**src/rtl/mem_stage_sram_ctrl.sv**
```systemverilog
// Memory stage: splits 32-bit loads/stores into two 16-bit async SRAM
// phases and freezes the pipeline until both halves complete.
module mem_stage_sram_ctrl #(
  parameter int unsigned ADDR_BASE   = 1024,
  parameter int unsigned WAIT_CYCLES = 3
) (
  input  logic        clk,
  input  logic        rst,
  input  logic        mem_read,
  input  logic        mem_write,
  input  logic [31:0] address,
  input  logic [31:0] write_data,
  output logic [31:0] read_data,
  output logic        ready,
  output logic        freeze,
  output logic [17:0] sram_addr,
  output logic [15:0] sram_dq_out,
  output logic        sram_dq_oe,
  input  logic [15:0] sram_dq_in,
  output logic        sram_we_n
);

  typedef enum logic [1:0] {
    IDLE,
    LO,
    HI,
    DONE
  } state_e;

  localparam logic [3:0]  LAST = 4'(WAIT_CYCLES - 1);
  localparam logic [18:0] BASE = 19'(ADDR_BASE);

  state_e      state_q, state_d;
  logic [3:0]  cnt_q, cnt_d;
  logic        rd_q, rd_d;
  logic [16:0] idx_q, idx_d;
  logic [31:0] wdata_q, wdata_d;
  logic [31:0] rdata_q, rdata_d;

  logic [18:0] offs;
  logic        last;
  logic        hi_ph;
  logic        unused_ok;

  // Low offset bits of a subtraction depend only on low operand bits.
  assign offs      = address[18:0] - BASE;
  assign last      = (cnt_q == LAST);
  assign hi_ph     = (state_q == HI);
  assign unused_ok = ^{address[31:19], offs[1:0]};

  always_comb begin
    state_d     = state_q;
    cnt_d       = cnt_q;
    rd_d        = rd_q;
    idx_d       = idx_q;
    wdata_d     = wdata_q;
    rdata_d     = rdata_q;
    ready       = 1'b0;
    sram_addr   = '0;
    sram_dq_out = '0;
    sram_dq_oe  = 1'b0;
    sram_we_n   = 1'b1;
    unique case (state_q)
      IDLE: begin
        ready = ~(mem_read | mem_write);
        if (mem_read | mem_write) begin
          rd_d    = mem_read;
          idx_d   = offs[18:2];
          wdata_d = write_data;
          cnt_d   = '0;
          state_d = LO;
        end
      end
      LO, HI: begin
        sram_addr = {idx_q, hi_ph};
        if (rd_q) begin
          if (last) begin
            if (hi_ph) rdata_d[31:16] = sram_dq_in;
            else       rdata_d[15:0]  = sram_dq_in;
          end
        end else begin
          sram_dq_oe  = 1'b1;
          sram_dq_out = hi_ph ? wdata_q[31:16] : wdata_q[15:0];
          // Last cycle of a phase releases we_n for address/data hold.
          sram_we_n   = (WAIT_CYCLES > 1) ? last : 1'b0;
        end
        if (last) begin
          cnt_d   = '0;
          state_d = hi_ph ? DONE : HI;
        end else begin
          cnt_d = cnt_q + 4'd1;
        end
      end
      DONE: begin
        ready   = 1'b1;
        state_d = IDLE;
      end
    endcase
  end

  always_ff @(posedge clk) begin
    if (rst) begin
      state_q <= IDLE;
      cnt_q   <= '0;
      rd_q    <= 1'b0;
      idx_q   <= '0;
      wdata_q <= '0;
      rdata_q <= '0;
    end else begin
      state_q <= state_d;
      cnt_q   <= cnt_d;
      rd_q    <= rd_d;
      idx_q   <= idx_d;
      wdata_q <= wdata_d;
      rdata_q <= rdata_d;
    end
  end

  assign read_data = rdata_q;
  assign freeze    = ~ready;

endmodule

```
**config.mk**
```make
export PLATFORM = asap7
export DESIGN_NAME = mem_stage_sram_ctrl
export DESIGN_NICKNAME = d
export VERILOG_FILES = /design/src/rtl/mem_stage_sram_ctrl.sv
export SDC_FILE = /design/constraint.sdc
export NUM_CORES = 1
export LEC_CHECK = 0
export ABC_AREA = 1
export BUFFER_PORTS_ARGS = -buffer_cell BUFx2_ASAP7_75t_R
export CAP_MARGIN = 0
export CORE_MARGIN = 2.5
export CORE_UTILIZATION = 45
export CORNER = TC
export DETAILED_ROUTE_END_ITERATION = 10
export GPL_TIMING_DRIVEN = 0
export PLACE_DENSITY = 0.73
export REMOVE_ABC_BUFFERS = 1
export SYNTH_ARGS = -nofsm -noshare
export SYNTH_HDL_FRONTEND = slang
export SYNTH_SLANG_ARGS = --single-unit
```
**constraint.sdc**
```tcl
# times in ps, capacitances in fF
create_clock -name clk -period 755 [get_ports clk]
set_clock_uncertainty 15 [all_clocks]
set_input_delay 151 -clock clk [delete_from_list [all_inputs] [get_ports clk]]
set_output_delay 151 -clock clk [all_outputs]
set_load 5 [all_outputs]
```
== Yosys cells after proc, flatten, opt, wreduce, memory -nomap -nowiden ==
Index checks and enable logic that the tools add are counted.

* Bits in latches: 0
* ROM bits: 0
* RAM bits: 0
* Register bits after elaboration: 88
* Output and inout port bits: 70
* Input port bits: 84
* Memories kept: 0

* Bitwise logic cells: 4
* Mux-type cells: 16
* $add $sub $neg: 2
* Equal/unequal tests: 6
* Reduce and logical (&&, ||, !) cells: 8
* Magnitude comparators: 0
* Shift operators: 0
* Multiply operators: 0
* Divide/modulo/power cells: 0

{| class="wikitable"
|+ Operator list
! cell !! number
|-
| 16-bit 2-to-1 mux || 3
|-
| 19-bit by 11-bit subtractor with 19-bit output, second input constant || 1
|-
| 18-bit 2-to-1 mux || 1
|-
| 4-bit 2-to-1 mux || 2
|-
| 4-bit case mux with 2 select lines || 1
|-
| 4-bit AND reduction || 2
|-
| 2-bit case mux with 3 select lines || 1
|-
| 2-bit AND reduction || 3
|-
| 1-bit 2-to-1 mux || 5
|-
| 4-bit by 1-bit adder with 4-bit output, second input constant || 1
|-
| 2-bit equality test, second input constant || 2
|-
| 4-bit by 2-bit equality test with 1-bit output, second input constant || 1
|-
| 2-bit 2-to-1 mux || 2
|-
| 2-bit inequality test, second input constant || 2
|-
| 1-bit inverter || 3
|-
| 2-bit by 1-bit equality test with 1-bit output, second input constant || 1
|-
| 2-bit logical NOT || 1
|-
| 1-bit case mux with 2 select lines || 1
|-
| 2-bit nonzero test || 1
|-
| 2-bit OR reduction || 1
|-
| 1-bit OR || 1
|}

== Logic depth before layout (Yosys ltp) ==
Gate-level depths: netlist of run 1.

* Word-level depth: 4
* Mapped depth: 8
* Depth with buffers taken out: 6

== Worst setup path before layout of run 1 ==
OpenSTA, ideal clock, no wires.

* Path type: in2out
* From: in mem_read
* To: out freeze
* Stages on the path: 4
* Arrival: 252.9 ps
* Path slack: 336.1 ps
* Path buffers: 0
* Data required time: 589.0 ps
* Cell sequence: NOR2x1 NOR2x1 NOR2x2 INVx1

* Cells in the longest elaborated chain, start to end: 4

{| class="wikitable"
|+ RTL lines
! item !! line !! source
|-
| from (decl) || 9 || <nowiki>input logic mem_read,</nowiki>
|-
| 1-bit OR || 65 || <nowiki>ready = ~(mem_read | mem_write);</nowiki>
|-
| 1-bit inverter || 65 ||
|-
| 1-bit case mux with 2 select lines || 63 || <nowiki>unique case (state_q)</nowiki>
|-
| named net ready || 14 || <nowiki>output logic ready,</nowiki>
|-
| 1-bit inverter || 120 || <nowiki>assign freeze = ~ready;</nowiki>
|-
| to (decl) || 15 || <nowiki>output logic freeze,</nowiki>
|}

The timed path passes the listed nets, and every way through them passes these cells.

== Final worst setup path of run 1 ==
* From: reg state_q[0]
* To: out sram_dq_out[15]

* Cells in the longest elaborated chain, start to end: 4
* Elaborated cells on any way between the ends: 6
* Those cells by class: eq/ne (2); mux (3); reduce/logical (1)

{| class="wikitable"
|+ RTL lines
! item !! line !! source
|-
| from (decl) || 33 || <nowiki>state_e state_q, state_d;</nowiki>
|-
| from (signal assigned) || 110 || <nowiki>state_q <= state_d;</nowiki>
|-
| 2-bit equality test || 48, 63 ||
|-
| 16-bit 2-to-1 mux || 83 || <nowiki>sram_dq_out = hi_ph ? wdata_q[31:16] : wdata_q[15:0];</nowiki>
|-
| 16-bit 2-to-1 mux || 76 || <nowiki>if (rd_q) begin</nowiki>
|-
| 16-bit 2-to-1 mux (*) || 63 ||
|-
| to (decl) || 17 || <nowiki>output logic [15:0] sram_dq_out,</nowiki>
|}

Every way passes the cells marked *; elsewhere a longest branch is shown, timed or not.

==> impl_metrics.yaml, run 1 <==
outcome:
  status: "complete, no violations"
floorplan:
  row_count: 44
  die_area_um2: 298
  core_area_um2: 145
  io_pins: 154
  initial_core_util: 0.468
  die_x_um: 17.3
  die_y_um: 17.3
timing:
  whs_ps: 39.5
  setup_slack_ps: 54.5
  setup_violations: 0
  period_needed_ps: 700
  fin_setup_tns_ps: 0
  max_freq_mhz: 1430
  grt_setup_unrepaired: "no"
  maxSlewHeadroom: 0.293
  worst_pin_slew_ps: 226
  min_period_over_period: 0.928
  slew_violations: 0
  hold_viol_final: 0
clock_network:
  post_cts_resized: 0
  cts_sinks: 88
  clk_path_buf_depth: 2
  cts_root_buf: "BUFx4"
  cts_made_buffers: 9
  clk_latency_ps: 65
  cts.clk_slew.worst_paths_ps: 24
  cts_tree: "done"
  htreeDepth: 3
  cts_hold_buf: 0
  postCtsSetupRepairBufs: 0
placement:
  place.port_buffers: 138
  dp_cells: 699
  dp_hpwl_um: 1220
  post-place-ws_ps: 118
  placed_area_um2: 79.6
  place_congestion: 0.518
global_route:
  grt_max_degree: 50
  grt_pass1_wl_um: 2400
  gr-usage-all-layers: 0.0633
  grt_pass1_vias: 4550
  overflow: 0
critical_path:
  cp.arrival_ps: 534
  reg2reg_from: "state_q[0]"
  cp.required_ps: 589
  reg2reg_depth: 6
  path_common_cell: "NOR2x2"
  cp_slowest_stage_delay_ps: 112
  path_cells: "INVx2 > NOR2x2 > NOR2x2 > NOR2x2 > OA21x2 > BUFx2"
  worst-setup-path-type: "flop to output port"
  cp_max_fo: 34
  r2r_end: "cnt_q[1]"
  ff2ff_setup_slack_ps: 324
  cp-end-kind: "output port"
  startpoint: "state_q[0]"
  cp-start-kind: "flop"
  slowest_stage: "NOR2x2"
cells_and_area:
  layout_common_cells: "BUFx2 (138), DFFHQNx1 (88), AOI21x1 (85), NOR2x1 (65), OA21x2 (60)"
  fillers: 779
  final_common_cell: "BUFx2"
  antenna_cells: 0
  syn2layout_area_growth_pct: 20.0
  drive_above_1_share: 0.388
  fin_nets: 706
  post-route-util: 0.561
  final_cells: 715
  fin_area_um2: 81.4
synthesis:
  syn_avg_cell_area_um2: 0.135
  synth_area_um2: 67.8
  synthCells: 501
  yosys.area.top_type: "DFFHQNx1"
  ys_ff_latch: 88
  synth_area_leaders: "DFFHQNx1 (38%), AOI21x1 (15%), OA21x2 (9.0%), NOR2x1 (8.4%), NAND3x1 (8.0%)"
  yosys_most_used_dff: "DFFHQNx1"
  synth_top_area_frac: 0.378
  yosysSeqAreaShare: 0.378
  ys_async_sr_fraction: 0
  synth-warning-count: 1
  synth_cell_types: 23
min_path:
  worstHoldStart: "idx_q[9]"
  min_path_cells: 1
  hold_path_class: "flop to flop"
  holdPathEnd: "idx_q[9]"
power:
  leakagePower_nw: 72.2
  vdd_drop_max_v: 0.00123
  total_power_uw: 355
  power_density_nw_per_um2: 4360
drt:
  wl_per_cell_um: 2.17
  wl_m2_um: 555
  num_vias: 4724
  ant_nets: 0
  top_layer: "M5"
  drt-vias-per-instance: 6.61
  routed_wl_um: 1550
  m4_length_um: 269
  drtIter0Drc: 89
  dr.pass1.iters: 3
  wl_m3_um: 631
  drc: 0
run:
  cap_viol_max_count: 0
-- power breakdown --
part / switching, mW / total [mW] / internal, mW
logic: 0.0613 / 0.101 / 0.0400
registers: 0.0120 / 0.169 / 0.157
clock network: 0.0466 / 0.0850 / 0.0384
total: 0.120 / 0.355 / 0.235
-- cell families after synthesis --
group / synth area share
flops: 0.378
simple gates: 0.209
compound gates: 0.323
buf+inv: 0.0826
xor+xnor: 0.00710
-- cells in the mapped netlist, drive strengths merged (2+ instances only) --
| master | instances |
|---|---|
| OA21 | 60 |
| NAND2 | 13 |
| OAI21 | 41 |
| OR3 | 4 |
| NOR2 | 72 |
| AO21 | 12 |
| XOR2 | 3 |
| NAND3 | 34 |
| DFFHQN | 88 |
| AND2 | 2 |
| AOI21 | 85 |
| BUF | 39 |
| INV | 46 |
-- worst max path at each step --
stage	endpoint	slack (ps)	cells after the start
final	sram_dq_out[15]	55	6
after global routing	sram_dq_out[15]	26	6
after CTS	sram_dq_out[8]	44	6
after detailed placement	sram_dq_out[8]	118	6
after global placement	sram_dq_out[14]	122	6
after floorplan	sram_dq_out[0]	177	5
-- flip-flops by register name (all words and copies together) (netlist names) --
register,cells
read_data,32
wdata_q,32
idx_q,17
cnt_q,4
state_q,2
rd_q,1
-- cell type report --
| class | count | area, µm² | share of cell area |
|---|---|---|---|
| multi-input cells | 328 | 36.5 | 0.449 |
| repair buffers | 149 | 12.8 | 0.157 |
| clock buffers | 15 | 1.66 | 0.0204 |
| inverters | 46 | 2.08 | 0.0256 |
| well taps | 88 | 2.57 | 0.0315 |
| clock inverters | 1 | 0.0729 | 0.000896 |
| flip-flops and latches | 88 | 25.7 | 0.315 |
-- worst max-delay path: cells and delay by family (launching register included) --
| family | cells | cell delay (ps) |
|---|---|---|
| and+or+nand+nor | 3 | 277 |
| DFF | 1 | 85 |
| buffers and inverters | 2 | 58 |
| AOI/OAI and AO/OA | 1 | 35 |
-- routing by layer --
| layer | vias to the layer above | global-route usage |
|---|---|---|
| M1 | 1901 | - |
| M2 | 2491 | 0.123 |
| M3 | 263 | 0.106 |
| M4 | 69 | 0.0555 |
| M5 | 0 | 0.0309 |
| M6 | 0 | 0 |
| M7 | - | 0 |
Power figures use the tool's default switching activity.
==> run 2: changes to the inputs <==
--- a/config.mk
+++ b/config.mk
@@ -13,7 +13,7 @@
 export CORNER = TC
 export DETAILED_ROUTE_END_ITERATION = 10
 export GPL_TIMING_DRIVEN = 0
-export PLACE_DENSITY = 0.73
+export PLACE_DENSITY = 0.76
 export REMOVE_ABC_BUFFERS = 1
 export SYNTH_ARGS = -nofsm -noshare
 export SYNTH_HDL_FRONTEND = slang
==> constraint.sdc (replaced) <==
# times in ps, capacitances in fF
create_clock -name clk -period 626 [get_ports clk]
set_clock_uncertainty 15 [all_clocks]
set_input_delay 125.2 -clock clk [delete_from_list [all_inputs] [get_ports clk]]
set_output_delay 125.2 -clock clk [all_outputs]
set_load 5 [all_outputs]
==> impl_metrics.yaml, run 2 (synthesis results as in run 1) <==
drt:
  num_vias: 4776
  drc: 0
  drt-vias-per-instance: 6.65
  ant_nets: 0
  routed_wl_um: 1570
  drtIter0Drc: 75
  wl_per_cell_um: 2.19
  dr.pass1.iters: 4
timing:
  min_period_over_period: 0.938
  maxSlewHeadroom: 0.317
  grt_setup_unrepaired: "no"
  worst_pin_slew_ps: 219
  slew_violations: 0
  setup_slack_ps: 39.0
  max_freq_mhz: 1700
  period_needed_ps: 587
  setup_violations: 0
  fin_setup_tns_ps: 0
  hold_viol_final: 0
clock_network:
  cts_hold_buf: 0
  cts.clk_slew.worst_paths_ps: 25
  cts_root_buf: "BUFx4"
  cts_sinks: 88
  htreeDepth: 3
  clk_path_buf_depth: 2
  clk_latency_ps: 64
  cts_tree: "done"
  cts_made_buffers: 9
  post_cts_resized: 0
  postCtsSetupRepairBufs: 0
critical_path:
  cp-end-kind: "output port"
  cp_max_fo: 18
  cp.arrival_ps: 447
  reg2reg_from: "state_q[1]"
  reg2reg_depth: 6
  r2r_end: "cnt_q[3]"
  worst-setup-path-type: "flop to output port"
  cp-start-kind: "flop"
  cp.required_ps: 486
  ff2ff_setup_slack_ps: 252
global_route:
  grt_pass1_wl_um: 2440
  grt_pass1_vias: 4697
  overflow: 0
  grt_max_degree: 50
  gr-usage-all-layers: 0.0644
cells_and_area:
  layout_common_cells: "BUFx2 (139), DFFHQNx1 (88), AOI21x1 (85), NOR2x1 (67), OA21x2 (60)"
  fin_nets: 709
  drive_above_1_share: 0.387
  post-route-util: 0.565
  antenna_cells: 0
  fin_area_um2: 82.0
  final_common_cell: "BUFx2"
  final_cells: 718
  syn2layout_area_growth_pct: 20.9
  fillers: 768
min_path:
  min_path_cells: 1
  hold_path_class: "flop to flop"
  holdPathEnd: "idx_q[8]"
  worstHoldStart: "idx_q[8]"
floorplan:
  io_pins: 154
  row_count: 44
  die_x_um: 17.3
  core_area_um2: 145
  die_y_um: 17.3
  die_area_um2: 298
  initial_core_util: 0.468
placement:
  place.port_buffers: 138
  place_congestion: 0.522
  placed_area_um2: 79.7
  post-place-ws_ps: 17.0
  dp_hpwl_um: 1230
  dp_cells: 700
outcome:
  status: "complete, no violations"
run:
  cap_viol_max_count: 0
power:
  power_density_nw_per_um2: 5400
  leakagePower_nw: 73.1
  vdd_drop_max_v: 0.00134
## run 2: layout make-up
cell class	instances	area, µm²	share of cell area
clock buffers	16	2.06	0.0251
flip-flops and latches	88	25.7	0.313
well taps	88	2.57	0.0313
inverters	46	2.08	0.0254
repair buffers	150	12.9	0.157
multi-input cells	330	36.7	0.448
## run 2: critical path: stages, from the launching register on
cell      delay (ps)
DFFHQNx1          91
INVx2             31
NOR2x2            62
NOR2x2            69
NOR2x2            56
OA21x2            34
BUFx2             28
## run 2: power by group
| part | leakage, nW | internal (mW) | total, mW | switching, mW |
|---|---|---|---|---|
| registers | 19.7 | 0.189 | 0.204 | 0.0145 |
| logic | 50.8 | 0.0485 | 0.123 | 0.0749 |
| clock network | 2.64 | 0.0602 | 0.116 | 0.0556 |
## run 2: worst max path at each step
stage / startpoint / cells after the start / slack, ps / end
after floorplan: state_q[0] / 5 / 74 / sram_dq_out[0]
after global placement: state_q[0] / 6 / 19 / sram_dq_out[0]
after detailed placement: state_q[0] / 6 / 17 / sram_dq_out[11]
after CTS: state_q[1] / 6 / 33 / sram_dq_out[11]
after global routing: state_q[1] / 6 / 18 / sram_dq_out[11]
final: state_q[1] / 6 / 39 / sram_dq_out[11]
## run 2: layer usage
layer	track usage	share of wire	up-vias	wire, µm
M1	-	-	1909	-
M2	0.119	0.34	2527	529
M3	0.116	0.43	272	683
M4	0.0535	0.17	68	264
M5	0.0298	0.060	0	95
M6	0	0	0	0
M7	0	0	-	0
## run 2: metrics by stage
step           hold slack (ps)  total power, mW
2_1_floorplan             38.4            0.298
3_3_place_gp              39.7            0.332
3_5_place_dp              40.7            0.335
4_1_cts                   40.7            0.446
5_1_grt                   43.3            0.456
6_report                  40.5            0.443
